`config.mk`:
```
export PLATFORM = asap7
export DESIGN_NAME = riscv_fetch_seq_flat
export DESIGN_NICKNAME = d
export VERILOG_FILES = /design/src/rtl/riscv_fetch_pkg.sv /design/src/rtl/riscv_fetch_seq_if.sv /design/src/rtl/riscv_fetch_fifo.sv /design/src/rtl/riscv_fetch_seq.sv /design/src/flat_wrapper.sv
export SDC_FILE = /design/constraint.sdc
export NUM_CORES = 1
export LEC_CHECK = 0
export BUFFER_PORTS_ARGS = -buffer_cell BUFx3_ASAP7_75t_R
export CAP_MARGIN = 20
export CORE_AREA = 1 1 14.8 20.4
export CORNER = BC
export DETAILED_ROUTE_END_ITERATION = 6
export DIE_AREA = 0 0 15.8 21.4
export PLACE_DENSITY = 0.83
export SYNTH_ARGS = -nofsm -noshare
export SYNTH_HDL_FRONTEND = slang
export SYNTH_HIERARCHICAL = 1
export SYNTH_MINIMUM_KEEP_SIZE = 0
export SYNTH_SLANG_ARGS = --single-unit
```
`constraint.sdc`:
```
# times in ps, capacitances in fF
create_clock -name clk -period 620 [get_ports clk]
set_input_delay 93 -clock clk [delete_from_list [all_inputs] [get_ports clk]]
set_output_delay 93 -clock clk [all_outputs]
set_load 2 [all_outputs]
```
`src/rtl/riscv_fetch_pkg.sv`:
```
// Shared types for the fetch sequencer: queue entry layout and counter sizing.
package riscv_fetch_pkg;

  localparam int FETCH_XLEN   = 32;
  localparam int FETCH_PARCEL = 32;

  typedef struct packed {
    logic [FETCH_PARCEL-1:0] parcel;
    logic [FETCH_XLEN-1:0]   pc;
    logic                    misaligned;
    logic                    err;
  } fetch_entry_t;

  function automatic int cnt_w(input int n);
    return $clog2(n + 1);
  endfunction

endpackage

```
`src/rtl/riscv_fetch_seq_if.sv`:
```
// Instruction bus seen from the fetch sequencer: request/accept plus in-order read responses.
interface riscv_fetch_seq_if #(
  parameter int XLEN        = 32,
  parameter int PARCEL_SIZE = 32
);
  logic                   ibus_req;
  logic [XLEN-1:0]        ibus_adr;
  logic                   ibus_ack;
  logic                   ibus_rvalid;
  logic [PARCEL_SIZE-1:0] ibus_rdata;
  logic                   ibus_err;

  modport master (output ibus_req, ibus_adr, input ibus_ack, ibus_rvalid, ibus_rdata, ibus_err);
  modport slave  (input ibus_req, ibus_adr, output ibus_ack, ibus_rvalid, ibus_rdata, ibus_err);
endinterface

```
`src/rtl/riscv_fetch_fifo.sv`:
```
// Synchronous FIFO with registered storage and a flush that empties it in one cycle.
module riscv_fetch_fifo
  import riscv_fetch_pkg::*;
#(
  parameter int WIDTH = 8,
  parameter int DEPTH = 2
) (
  input  logic                    clk,
  input  logic                    rst,
  input  logic                    i_flush,
  input  logic                    i_push,
  input  logic [WIDTH-1:0]        i_din,
  input  logic                    i_pop,
  output logic [WIDTH-1:0]        o_dout,
  output logic [cnt_w(DEPTH)-1:0] o_count
);

  localparam int AW = (DEPTH > 1) ? $clog2(DEPTH) : 1;
  localparam int CW = cnt_w(DEPTH);

  logic [WIDTH-1:0] r_mem [DEPTH];
  logic [AW-1:0]    r_wr;
  logic [AW-1:0]    r_rd;
  logic [CW-1:0]    r_cnt;
  logic             w_full;
  logic             w_empty;
  logic             w_do_push;
  logic             w_do_pop;

  assign w_full    = (r_cnt == CW'(DEPTH));
  assign w_empty   = (r_cnt == '0);
  // A pop in the same cycle frees the slot, so a full FIFO may still accept.
  assign w_do_push = i_push & (~w_full | i_pop);
  assign w_do_pop  = i_pop & ~w_empty;
  assign o_dout    = r_mem[r_rd];
  assign o_count   = r_cnt;

  always_ff @(posedge clk) begin
    if (rst || i_flush) begin
      r_wr  <= '0;
      r_rd  <= '0;
      r_cnt <= '0;
    end else begin
      if (w_do_push) r_wr <= r_wr + 1'b1;
      if (w_do_pop)  r_rd <= r_rd + 1'b1;
      if (w_do_push && !w_do_pop)      r_cnt <= r_cnt + 1'b1;
      else if (!w_do_push && w_do_pop) r_cnt <= r_cnt - 1'b1;
    end
  end

  always_ff @(posedge clk) begin
    if (w_do_push) r_mem[r_wr] <= i_din;
  end

endmodule

```
`src/rtl/riscv_fetch_seq.sv`:
```
// Fetch sequencer: issues word fetches, tracks live and killed requests, queues parcels for IF.
module riscv_fetch_seq
  import riscv_fetch_pkg::*;
#(
  parameter int XLEN            = FETCH_XLEN,
  parameter int PARCEL_SIZE     = FETCH_PARCEL,
  parameter int QUEUE_DEPTH     = 2,
  parameter int MAX_OUTSTANDING = 2
) (
  input  logic                      clk,
  input  logic                      rst,
  input  logic [XLEN-1:0]           if_nxt_pc,
  input  logic                      if_stall,
  input  logic                      if_flush,
  output logic                      if_stall_nxt_pc,
  output logic [PARCEL_SIZE-1:0]    if_parcel,
  output logic [XLEN-1:0]           if_parcel_pc,
  output logic [PARCEL_SIZE/16-1:0] if_parcel_valid,
  output logic                      if_parcel_misaligned,
  output logic                      if_parcel_page_fault,
  riscv_fetch_seq_if.master         ibus
);

  localparam int OW = cnt_w(MAX_OUTSTANDING);
  localparam int QW = cnt_w(QUEUE_DEPTH);
  localparam int SW = cnt_w(2 * (QUEUE_DEPTH + MAX_OUTSTANDING));

  logic [OW-1:0] r_live;
  logic [OW-1:0] r_kill;
  logic [QW-1:0] w_q_cnt;
  logic [OW-1:0] w_pc_cnt;
  logic [XLEN-1:0] w_pc_head;
  fetch_entry_t  w_q_din;
  fetch_entry_t  w_q_head;
  logic w_aligned, w_credit, w_accept, w_mis_push;
  logic w_rsp_any, w_rsp_kill, w_rsp_live;
  logic w_q_empty, w_q_full, w_q_push, w_q_pop;

  assign w_q_empty = (w_q_cnt == '0);
  assign w_q_full  = (w_q_cnt == QW'(QUEUE_DEPTH));
  assign w_aligned = (if_nxt_pc[1:0] == 2'b00);
  // Killed requests still hold bus slots until their responses drain.
  assign w_credit  = (SW'(r_live) + SW'(w_q_cnt) < SW'(QUEUE_DEPTH)) &
                     (SW'(r_live) + SW'(r_kill)  < SW'(MAX_OUTSTANDING));

  assign ibus.ibus_req = w_credit & ~if_flush & w_aligned & ~rst;
  assign ibus.ibus_adr = if_nxt_pc;
  assign w_accept      = ibus.ibus_req & ibus.ibus_ack;
  assign w_mis_push    = ~w_aligned & ~if_flush & ~rst & (r_live == '0) & ~w_q_full;
  assign if_stall_nxt_pc = ~(w_accept | w_mis_push);

  assign w_rsp_any  = ibus.ibus_rvalid & ((r_live != '0) | (r_kill != '0));
  assign w_rsp_kill = ibus.ibus_rvalid & (r_kill != '0);
  assign w_rsp_live = ibus.ibus_rvalid & (r_kill == '0) & (w_pc_cnt != '0) & ~if_flush;

  always_comb begin
    w_q_din = '0;
    if (w_rsp_live) begin
      w_q_din.parcel = ibus.ibus_rdata;
      w_q_din.pc     = w_pc_head;
      w_q_din.err    = ibus.ibus_err;
    end else begin
      w_q_din.pc         = if_nxt_pc;
      w_q_din.misaligned = 1'b1;
    end
  end

  // Live responses and misaligned pushes are exclusive: the latter needs live_cnt==0.
  assign w_q_push = w_rsp_live | w_mis_push;
  assign w_q_pop  = ~w_q_empty & ~if_stall & ~if_flush;

  riscv_fetch_fifo #(.WIDTH(XLEN), .DEPTH(MAX_OUTSTANDING)) u_pc_fifo (
    .clk     (clk),
    .rst     (rst),
    .i_flush (if_flush),
    .i_push  (w_accept),
    .i_din   (if_nxt_pc),
    .i_pop   (w_rsp_live),
    .o_dout  (w_pc_head),
    .o_count (w_pc_cnt)
  );

  riscv_fetch_fifo #(.WIDTH($bits(fetch_entry_t)), .DEPTH(QUEUE_DEPTH)) u_rsp_queue (
    .clk     (clk),
    .rst     (rst),
    .i_flush (if_flush),
    .i_push  (w_q_push),
    .i_din   (w_q_din),
    .i_pop   (w_q_pop),
    .o_dout  (w_q_head),
    .o_count (w_q_cnt)
  );

  always_ff @(posedge clk) begin
    if (rst) begin
      r_live <= '0;
      r_kill <= '0;
    end else if (if_flush) begin
      r_kill <= r_kill + r_live - OW'(w_rsp_any);
      r_live <= '0;
    end else begin
      r_kill <= r_kill - OW'(w_rsp_kill);
      if (w_accept && !w_rsp_live)      r_live <= r_live + 1'b1;
      else if (!w_accept && w_rsp_live) r_live <= r_live - 1'b1;
    end
  end

  assign if_parcel_valid      = {(PARCEL_SIZE/16){~w_q_empty}};
  assign if_parcel            = w_q_empty ? '0 : w_q_head.parcel;
  assign if_parcel_pc         = w_q_empty ? '0 : w_q_head.pc;
  assign if_parcel_misaligned = ~w_q_empty & w_q_head.misaligned;
  assign if_parcel_page_fault = ~w_q_empty & w_q_head.err;

endmodule
```
`src/flat_wrapper.sv`:
```
// flat-port wrapper written by rule: the top's interface ports become plain ports
module riscv_fetch_seq_flat import riscv_fetch_pkg::*;
#(
  parameter int XLEN            = FETCH_XLEN,
  parameter int PARCEL_SIZE     = FETCH_PARCEL,
  parameter int QUEUE_DEPTH     = 2,
  parameter int MAX_OUTSTANDING = 2
)
  (clk, rst, if_nxt_pc, if_stall, if_flush, if_stall_nxt_pc, if_parcel, if_parcel_pc, if_parcel_valid, if_parcel_misaligned, if_parcel_page_fault, ibus_ibus_req, ibus_ibus_adr, ibus_ibus_ack, ibus_ibus_rvalid, ibus_ibus_rdata, ibus_ibus_err);
  riscv_fetch_seq_if #(.XLEN(XLEN), .PARCEL_SIZE(PARCEL_SIZE)) ibus_i ();
  input  logic clk;
  input  logic rst;
  input  logic [XLEN-1:0] if_nxt_pc;
  input  logic if_stall;
  input  logic if_flush;
  output logic if_stall_nxt_pc;
  output logic [PARCEL_SIZE-1:0] if_parcel;
  output logic [XLEN-1:0] if_parcel_pc;
  output logic [PARCEL_SIZE/16-1:0] if_parcel_valid;
  output logic if_parcel_misaligned;
  output logic if_parcel_page_fault;
  output wire logic [$bits(ibus_i.ibus_req)-1:0] ibus_ibus_req;
  output wire logic [$bits(ibus_i.ibus_adr)-1:0] ibus_ibus_adr;
  input wire logic [$bits(ibus_i.ibus_ack)-1:0] ibus_ibus_ack;
  input wire logic [$bits(ibus_i.ibus_rvalid)-1:0] ibus_ibus_rvalid;
  input wire logic [$bits(ibus_i.ibus_rdata)-1:0] ibus_ibus_rdata;
  input wire logic [$bits(ibus_i.ibus_err)-1:0] ibus_ibus_err;
  assign ibus_ibus_req = ibus_i.ibus_req;
  assign ibus_ibus_adr = ibus_i.ibus_adr;
  assign ibus_i.ibus_ack = ibus_ibus_ack;
  assign ibus_i.ibus_rvalid = ibus_ibus_rvalid;
  assign ibus_i.ibus_rdata = ibus_ibus_rdata;
  assign ibus_i.ibus_err = ibus_ibus_err;
  riscv_fetch_seq #(.XLEN(XLEN), .PARCEL_SIZE(PARCEL_SIZE), .QUEUE_DEPTH(QUEUE_DEPTH), .MAX_OUTSTANDING(MAX_OUTSTANDING)) u_core (.clk(clk), .rst(rst), .if_nxt_pc(if_nxt_pc), .if_stall(if_stall), .if_flush(if_flush), .if_stall_nxt_pc(if_stall_nxt_pc), .if_parcel(if_parcel), .if_parcel_pc(if_parcel_pc), .if_parcel_valid(if_parcel_valid), .if_parcel_misaligned(if_parcel_misaligned), .if_parcel_page_fault(if_parcel_page_fault), .ibus(ibus_i));
endmodule
```
==> flow_summary_export.csv, run 1 <==
group,metric,value,unit
route,wl_per_cell,1.85,um
finish,fillers,1463,
yosys,ys_warn_count,35,
finish,regArea,61.3,um2
cts,hold_buffers,0,
yosys,synth_top_area_share,0.392,
power,ir_worst_vdd,2.01,mV
timing,rsz0062_at_grt,"no",
placed_design,dp_cells,1485,
timing,slew_headroom,0.261,
grt,grt_pass1_vias,9728,
grt,grt_max_degree,74,
timing,setup_tns,0,ps
yosys,yosysSeqAreaShare,0.392,
yosys,syn_area,156,um2
setup_path,cp_data_required_time,678,ps
power,p_per_area,7790,nW/um2
min_path,min_path_type,"in2reg",
cts,cts_made_buffers,23,
floorplan,dieArea,338,um2
cts,cts_tree,"done",
route,antenna_left,0,
power,p_leak,113,nW
timing,maxSlewViolCount,0,
cts,path_clk_slew,12,ps
route,drc,0,
timing,hold_viol_final,0,
finish,nNetsFinal,1439,
floorplan,dieHeight,21.4,um
route,via_per_inst,6.84,
route,dr_wl_m4,247,um
route,route.m3.wl,1400,um
timing,setup_violations,0,
timing,fmax,2330,MHz
cts,numClockSinks,210,
setup_path,crit_type,"reg2reg",
grt,grt_pass1_wl,4510,um
timing,worst_pin_slew,236,ps
finish,final_cell_mix,"207 x DFFHQNx1, 201 x OA21x2, 178 x BUFx3",
setup_path,worst_ep_arrival_time,488,ps
yosys,synth_nets,1364,
setup_path,cp_max_fo,73,
finish,final_common_cell,"DFFHQNx1",
timing,post-route-min-period,430,ps
grt,overflow,0,
route,wl_m2,1080,um
cts,cts_root_buf,"BUFx4",
finish,insertedDiodeCount,0,
timing,clock_skew,5.50,ps
floorplan,die_w,15.8,um
finish,fin_util,0.642,
grt,track_usage,0.0993,
route,dr.pass1.iters,4,
setup_path,r2r_start,"u_core/u_pc_fifo/o_count[0]",
floorplan,fp.coreArea,264,um2
cts,post_cts_resized,0,
finish,drive_gt1_frac,0.440,
min_path,hp-start,"rst",
yosys,synth_top_area_cell,"DFFHQNx1",
timing,fin_crit_sh,0.693,
setup_path,crit_path_start,"u_core/u_pc_fifo/o_count[0]",
status,status,"complete, no violations",
yosys,ys_ff_latch,210,
yosys,yosys-top-cells-area,"DFFHQNx1 39%, OA21x2 13%, AND2x2 7.9%",
placed_design,port_buffers,172,
floorplan,row_count,71,
job,drv_cap,0,
route,drt-total-wl,2820,um
yosys,avgSynthCellArea,0.121,um2
yosys,yosysUniqueCellTypes,32,
floorplan,pin_count,173,
setup_path,crit_path_end_kind,"flip-flop",
placed_design,routabilityCongestion,0.537,
finish,area_delta_synth_final,8.42,%
finish,fin_cells,1518,
route,num_vias,10400,
finish,multi_input_area,78.4,um2
floorplan,start_util,0.592,
setup_path,cp-start-kind,"flip-flop",
cts,insertion_delay,70,ps
route,drt-initial-drc-count,185,
placed_design,hpwl,1830,um
cts,cts_setup_buffers,0,
cts,clock_path_buffers,3,
yosys,syn_inst,1293,
cts,htree_num_levels,1,
[per-stage QoR]
step	setup WS, ps	hold slack, ps	power [mW]	cell area, um2
floorplan	312	45.4	0.952	156
global placement	152	46.2	0.986	165
detailed placement	148	46.1	0.989	165
CTS	192	30.6	1.32	169
global route	174	29.2	1.36	169
finish	190	32.6	1.32	169
[synthesized netlist by cell type (all sizes together)]
cell type and n:
DFFHQN 210, OA21 201, AO21 145, AND2 142, BUF 130, INV 116
NOR2 107, NAND2 104, OR3 99, AND3 7, OA211 5, XNOR2 4
XOR2 4, AND4 3, AOI211 3, OR2 3, OR4 3, AO31 2
OA31 2, AND5 1, AO221 1, AOI21 1
[worst paths after layout]
check / end / slack, ps / cells past startpoint
worst max-delay path: u_core/u_pc_fifo/r_mem[1][7] / 190 / 9
worst min-delay path: u_core/r_kill[0] / 33 / 2
worst max register to register: u_core/u_pc_fifo/r_mem[1][7] / 190 / 9
worst min register to register: u_core/u_rsp_queue/r_mem[1][21] / 47 / 2
[power breakdown]
| part | switching [mW] | total (mW) | internal (mW) | leakage, nW |
|---|---|---|---|---|
| registers | 0.0459 | 0.695 | 0.649 | 33.6 |
| logic | 0.110 | 0.280 | 0.170 | 75.3 |
| clock network | 0.168 | 0.345 | 0.177 | 3.71 |
[critical path, stage by stage (launching register included)]
cell	delay (ps)
DFFHQNx1	51
INVx2	17
NOR2x1	11
OR4x1	27
BUFx3	32
INVx4	57
INVx1	25
AO31x2	50
NOR2x1	93
OA21x2	34
[area by class of cell]
| type | instances | share of cell area |
|---|---|---|
| Multi-Input combinational cell | 837 | 0.463 |
| Sequential cell | 210 | 0.362 |
| Clock buffer | 33 | 0.0268 |
| Inverter | 116 | 0.0306 |
| Tap cell | 142 | 0.0244 |
| Timing Repair Buffer | 180 | 0.0936 |
[registers in the layout, indices dropped and copies added (netlist names), named ones only]
register / flops
u_core/r_live: 2
u_core/u_rsp_queue/r_wr: 1
u_core/u_rsp_queue/r_mem: 132
u_core/u_pc_fifo/r_rd: 1
u_core/u_rsp_queue/r_rd: 1
u_core/r_kill: 2
u_core/u_pc_fifo/r_wr: 1
u_core/u_rsp_queue/o_count: 2
u_core/u_pc_fifo/r_mem: 64
u_core/u_pc_fifo/o_count: 2
[per-layer routing]
layer	vias up	part of all wire	global-route usage
M7	-	0	0
M6	0	0	0
M5	0	0.033	0.0245
M4	111	0.088	0.0273
M3	490	0.50	0.211
M2	5502	0.38	0.219
M1	4282	-	-
[cells by family (layout without fill, tap and decap cells)]
group	count (synthesis)	after routing	synth area share
AO/OA/AOI/OAI	360	360	0.229
XOR/XNOR	8	8	0.00840
buffers and inverters	246	329	0.107
flip-flops	210	210	0.392
AND/OR/NAND/NOR	469	469	0.264
Note: power is estimated with default switching activity, not from simulation.
==> run 2: changes to the inputs <==
CORE_AREA = 1 1 15 20.8   (was 1 1 14.8 20.4)
DIE_AREA = 0 0 16 21.8   (was 0 0 15.8 21.4)
PLACE_DENSITY = 0.81   (was 0.83)
clock period = 400 ps   (was 620 ps; I/O delays follow)
==> run 2 against run 1 <==
Net effect:
- register-to-register slack lost 120 ps
- worst setup slack lost 140 ps
- die area grew 3.2%
- power grew 61%
==> flow_summary_export.csv, run 2 (synthesis gave the netlist of run 1 again) <==
group,metric,value,unit
min_path,hold_end,"u_core/u_pc_fifo/r_mem[0][11]",
floorplan,dieArea,349,um2
timing,maxSlewViolCount,0,
placed_design,port_buffers,172,
cts,cts_made_buffers,23,
timing,clock_skew,5.39,ps
route,antenna_left,0,
power,pwr-share-seq,0.505,
finish,final_cell_mix,"207 x DFFHQNx1, 201 x OA21x2, 185 x BUFx3",
route,via_per_inst,6.79,
placed_design,hpwl,1910,um
floorplan,die_w,16,um
finish,fillers,1470,
timing,setup_tns,0,ps
power,clkPwrFrac,0.289,
setup_path,crit_path_end_kind,"primary output",
setup_path,worstReg2RegEnd,"u_core/u_rsp_queue/r_mem[0][63]",
finish,multi_input_area,78.4,um2
placed_design,routabilityCongestion,0.548,
cts,cts_root_buf,"BUFx4",
status,status,"complete, no violations",
min_path,min_path_type,"in2reg",
power,combPwrFrac,0.205,
grt,grt_max_degree,69,
finish,fin_util,0.627,
setup_path,path_delay_family,"flip-flops",
setup_path,cp-start-kind,"flip-flop",
finish,design_area,172,um2
min_path,hp-start,"if_nxt_pc[11]",
timing,slew_headroom,0.557,
timing,worst_pin_slew,142,ps
power,p_per_area,12400,nW/um2
setup_path,r2r_start,"u_core/u_pc_fifo/o_count[0]",
finish,final_common_cell,"DFFHQNx1",
finish,nNetsFinal,1453,
grt,grt_pass1_vias,9926,
cts,numClockSinks,210,
setup_path,cp.depth,5,
setup_path,cp_data_required_time,340,ps
setup_path,worst_ep_arrival_time,287,ps
setup_path,crit_type,"reg2out",
floorplan,fp.coreArea,275,um2
placed_design,dpl_cell_area,166,um2
floorplan,dieHeight,21.8,um
cts,path_clk_slew,13,ps
finish,regArea,61.3,um2
route,drt-initial-drc-count,229,
setup_path,reg2reg_slack,74,ps
grt,track_usage,0.0968,
setup_path,ff2ff_path_depth,10,
setup_path,cp_slowest_stage_delay,76,ps
floorplan,row_count,73,
floorplan,pin_count,173,
timing,rsz0062_at_grt,"no",
min_path,hold_depth,2,
finish,insertedDiodeCount,0,
floorplan,start_util,0.569,
route,dr.pass1.iters,3,
route,num_vias,10500,
route,drc,0,
route,wl_per_cell,1.87,um
job,drv_cap,0,
power,power.internal,1.61,mW
cts,cts_tree,"done",
setup_path,crit_path_top_delay_cell,"DFFHQNx3",
power,ir_worst_vdd,3.47,mV
power,p_leak,116,nW
power,switchingPower,0.513,mW
setup_path,path_buf_inv,2,
finish,largest_reg_flops,132,
cts,insertion_delay,70,ps
finish,area_delta_synth_final,10.1,%
power,swShare,0.241,
setup_path,crit_chain,"BUFx6f > NAND2x1 > OA21x2 > AND2x2 > BUFx3",
timing,fmax,2880,MHz
timing,post-route-min-period,347,ps
grt,overflow,0,
finish,reg_top3,"u_core/u_rsp_queue/r_mem (132), u_core/u_pc_fifo/r_mem (64)",
grt,grt_pass1_wl,4610,um
cts,clock_path_buffers,3,
finish,largest-register,"u_core/u_rsp_queue/r_mem",
setup_path,cp_max_fo,57,
timing,fin_crit_sh,0.869,
cts,htree_num_levels,1,
timing,setup_violations,0,
power,totalPowerFinal,2.13,mW
finish,drive_gt1_frac,0.447,
timing,hold_viol_final,0,
route,drt-total-wl,2880,um
[run 2: changes by cell type in the layout (fill, tap and decap cells not counted), sizes merged]
cell  change
BUF      +18
[run 2: layer usage]
| metal | GRT usage | wire length (um) | vias to the layer above |
|---|---|---|---|
| M1 | - | - | 4312 |
| M6 | 0 | 0 | 0 |
| M4 | 0.0209 | 209 | 98 |
| M2 | 0.218 | 1160 | 5558 |
| M3 | 0.207 | 1420 | 488 |
| M7 | 0 | 0 | - |
| M5 | 0.0230 | 86 | 0 |
[run 2: cell type report]
| class | count | area share |
|---|---|---|
| clock buffer | 37 | 0.0320 |
| sequential | 210 | 0.356 |
| tap | 146 | 0.0247 |
| multi-input combinational | 837 | 0.456 |
| inverter | 116 | 0.0302 |
| timing repair buffer | 194 | 0.101 |
[run 2: through the flow]
stage | worst slack (ps) | hold WS, ps | std cells
3_5_place_dp | 74.7 | 46.0 | 1502
4_1_cts | 64.4 | 4.03 | 1540
3_3_place_gp | 77.9 | 46.1 | 1502
2_1_floorplan | 120 | 45.4 | 1293
6_report | 52.5 | 6.20 | 1540
5_1_grt | 55.3 | 2.12 | 1540
[run 2: worst max path at each step]
stage,end,startpoint
floorplan,u_core/u_rsp_queue/r_mem[1][36],u_core/u_pc_fifo/o_count[0]
global placement,u_core/u_rsp_queue/r_mem[1][17],if_flush
detailed placement,u_core/u_rsp_queue/r_mem[1][18],if_flush
CTS,if_parcel_pc[17],u_core/u_rsp_queue/o_count[0]
global route,if_parcel[27],u_core/u_rsp_queue/o_count[0]
finish,if_parcel[29],flip-flop
[run 2: what timing repair did]
item,in CTS,in global routing
setup buffers,0,0
gates resized for setup,0,0
endpoints found under the hold margin,1,0
hold buffers,1,0
[run 2: worst register-to-register path, delay by kind of cell, from the launching register on]
family | cells | stage delay (ps)
simple gates | 5 | 127
compound gates | 2 | 71
buf+inv | 3 | 70
flops | 1 | 52
[run 2: power groups by stage]
stage	Clock (mW)	Combinational, mW	Sequential [mW]
finish	0.615	0.437	1.07
detailed placement	0	0.435	1.10
global route	0.644	0.457	1.08
global placement	0	0.430	1.10
floorplan	0	0.382	1.09
CTS	0.619	0.438	1.08
==> run 3: changes to the inputs <==
clock period = 380 ps   (was 400 ps; I/O delays follow)
==> run 3 against run 2 <==
Net effect:
- cell area is 0.73% higher
- critical path depth stayed put
- utilization is 0.46 points higher
- sequential share of layout area is 0.26 points lower
- clock-buffer cell count is 4 higher
- global-route usage is 0.093 points higher
- power is 6.6% higher
- via count is 0.98% higher
- cell count is 0.97% higher
==> flow_summary_export.csv, run 3 (synthesis gave the netlist of run 1 again) <==
group,metric,value,unit
status,status,"complete, no violations",
timing,rsz0062_at_grt,"no",
route,antenna_left,0,
floorplan,row_count,73,
floorplan,fp.coreArea,275,um2
cts,numClockSinks,210,
min_path,hp-start,"if_nxt_pc[25]",
cts,insertion_delay,70,ps
cts,htree_num_levels,1,
power,p_per_area,13100,nW/um2
floorplan,die_w,16,um
route,num_vias,10600,
power,swShare,0.240,
timing,worst_slack,37.2,ps
route,dr.pass1.iters,3,
timing,fin_crit_sh,0.902,
cts,clock_path_buffers,3,
finish,largest-register,"u_core/u_rsp_queue/r_mem",
setup_path,r2r_start,"u_core/u_rsp_queue/o_count[1]",
timing,post-route-min-period,343,ps
grt,grt_max_degree,97,
setup_path,worstReg2RegEnd,"u_core/u_rsp_queue/r_mem[1][58]",
placed_design,hpwl,1900,um
power,combPwrFrac,0.204,
grt,overflow,0,
min_path,hold_depth,2,
finish,reg_top3,"u_core/u_rsp_queue/r_mem (132), u_core/u_pc_fifo/r_mem (64)",
min_path,min_path_type,"in2reg",
cts,cts_root_buf,"BUFx4",
power,clkPwrFrac,0.297,
power,switchingPower,0.544,mW
timing,maxSlewViolCount,0,
setup_path,crit_type,"reg2out",
placed_design,dpl_worst_slack,52.7,ps
floorplan,pin_count,173,
finish,drive_gt1_frac,0.453,
timing,fmax,2920,MHz
power,p_leak,117,nW
finish,multi_input_area,78.4,um2
setup_path,crit_chain,"INVx2 > OR2x2 > BUFx3 > AND2x2 > BUFx3",
setup_path,path_delay_family,"buffers and inverters",
setup_path,path_buf_inv,3,
placed_design,routabilityCongestion,0.541,
route,drc,0,
power,ir_worst_vdd,3.43,mV
timing,hold_viol_final,0,
floorplan,dieArea,349,um2
finish,fillers,1474,
setup_path,cp_slowest_stage_delay,53,ps
timing,slew_headroom,0.432,
finish,nNetsFinal,1464,
power,pwr-share-seq,0.499,
finish,insertedDiodeCount,0,
setup_path,cp_data_required_time,323,ps
setup_path,crit_path_start,"u_core/u_rsp_queue/o_count[0]",
setup_path,crit_path_top_delay_cell,"DFFHQNx1",
finish,final_cell_mix,"207 x DFFHQNx1, 201 x OA21x2, 182 x BUFx3",
grt,grt_pass1_vias,9912,
route,via_per_inst,6.79,
floorplan,dieHeight,21.8,um
grt,track_usage,0.0978,
timing,setup_violations,0,
setup_path,worst_ep_arrival_time,286,ps
cts,cts_setup_buffers,0,
power,power.internal,1.72,mW
timing,clock_skew,5.51,ps
cts,post_cts_resized,0,
finish,regArea,61.3,um2
setup_path,ff2ff_path_depth,10,
grt,gr-max-usage-layer,"M2",
grt,grt_util_m4,0.0219,
setup_path,crit_path_end_kind,"primary output",
cts,path_clk_slew,13,ps
timing,setup_tns,0,ps
cts,cts_made_buffers,23,
grt,grt_use_m2,0.218,
grt,grt_pass1_wl,4660,um
timing,worst_pin_slew,182,ps
finish,final_common_cell,"DFFHQNx1",
setup_path,crit_top_cell,"BUFx3",
placed_design,port_buffers,172,
setup_path,cp-start-kind,"flip-flop",
cts,cts_tree,"done",
grt,grt_util_m3,0.209,
min_path,hold_end,"u_core/u_pc_fifo/r_mem[0][25]",
route,drt-initial-drc-count,196,
finish,largest_reg_flops,132,
setup_path,reg2reg_slack,60,ps
finish,area_delta_synth_final,10.9,%
route,drt-total-wl,2900,um
setup_path,cp_max_fo,68,
job,drv_cap,0,
floorplan,start_util,0.569,
route,wl_per_cell,1.86,um
-- run 3: cell count changes in the layout (fill, tap and decap cells not counted), sizes merged --
cell / previous run / this run
BUF: 231 / 246
-- run 3: worst max-delay path by stage --
stage                                            endpoint  depth (start not counted)  slack (ps)
after global routing                     if_parcel_pc[13]                          5          27
after global placement    u_core/u_rsp_queue/r_mem[1][60]                         10          57
after detailed placement  u_core/u_rsp_queue/r_mem[1][58]                         10          53
after CTS                                if_parcel_pc[12]                          5          44
after floorplan           u_core/u_rsp_queue/r_mem[1][36]                         13         100
final                                    if_parcel_pc[12]                          5          37
-- run 3: timing repair --
| item | CTS | global route |
|---|---|---|
| hold buffers | 4 | 10 |
| endpoints found under the hold margin | 4 | 10 |
| endpoints found under the setup margin | 0 | 0 |
-- run 3: power by group through the flow --
stage,Combinational [mW],Sequential [mW],Clock (mW)
finish,0.463,1.13,0.672
global route,0.485,1.14,0.702
CTS,0.462,1.13,0.679
detailed placement,0.458,1.16,0
global placement,0.453,1.15,0
floorplan,0.402,1.15,0
-- run 3: metal layers --
layer	routed length, um	up-vias
M2	1130	5611
M1	-	4339
M5	96	0
M3	1440	511
M4	228	97
M6	0	0
M7	0	-
-- run 3: layout make-up --
| type | instances | share of cell area |
|---|---|---|
| multi-input combinational | 837 | 0.452 |
| tap | 146 | 0.0246 |
| timing repair buffer | 205 | 0.105 |
| sequential | 210 | 0.354 |
| inverter | 116 | 0.0299 |
| clock buffer | 41 | 0.0342 |
-- run 3: metrics by stage --
step / utilization / cells / power (mW) / hold WS [ps] / cell area [um2]
floorplan: - / 1293 / 1.55 / 45.4 / 156
global placement: 0.606 / 1500 / 1.61 / 46.0 / 166
detailed placement: 0.606 / 1500 / 1.61 / 46.2 / 166
CTS: 0.629 / 1545 / 2.27 / 0.0610 / 173
global route: 0.631 / 1555 / 2.32 / 0.120 / 173
finish: 0.631 / 1555 / 2.27 / 4.17 / 173
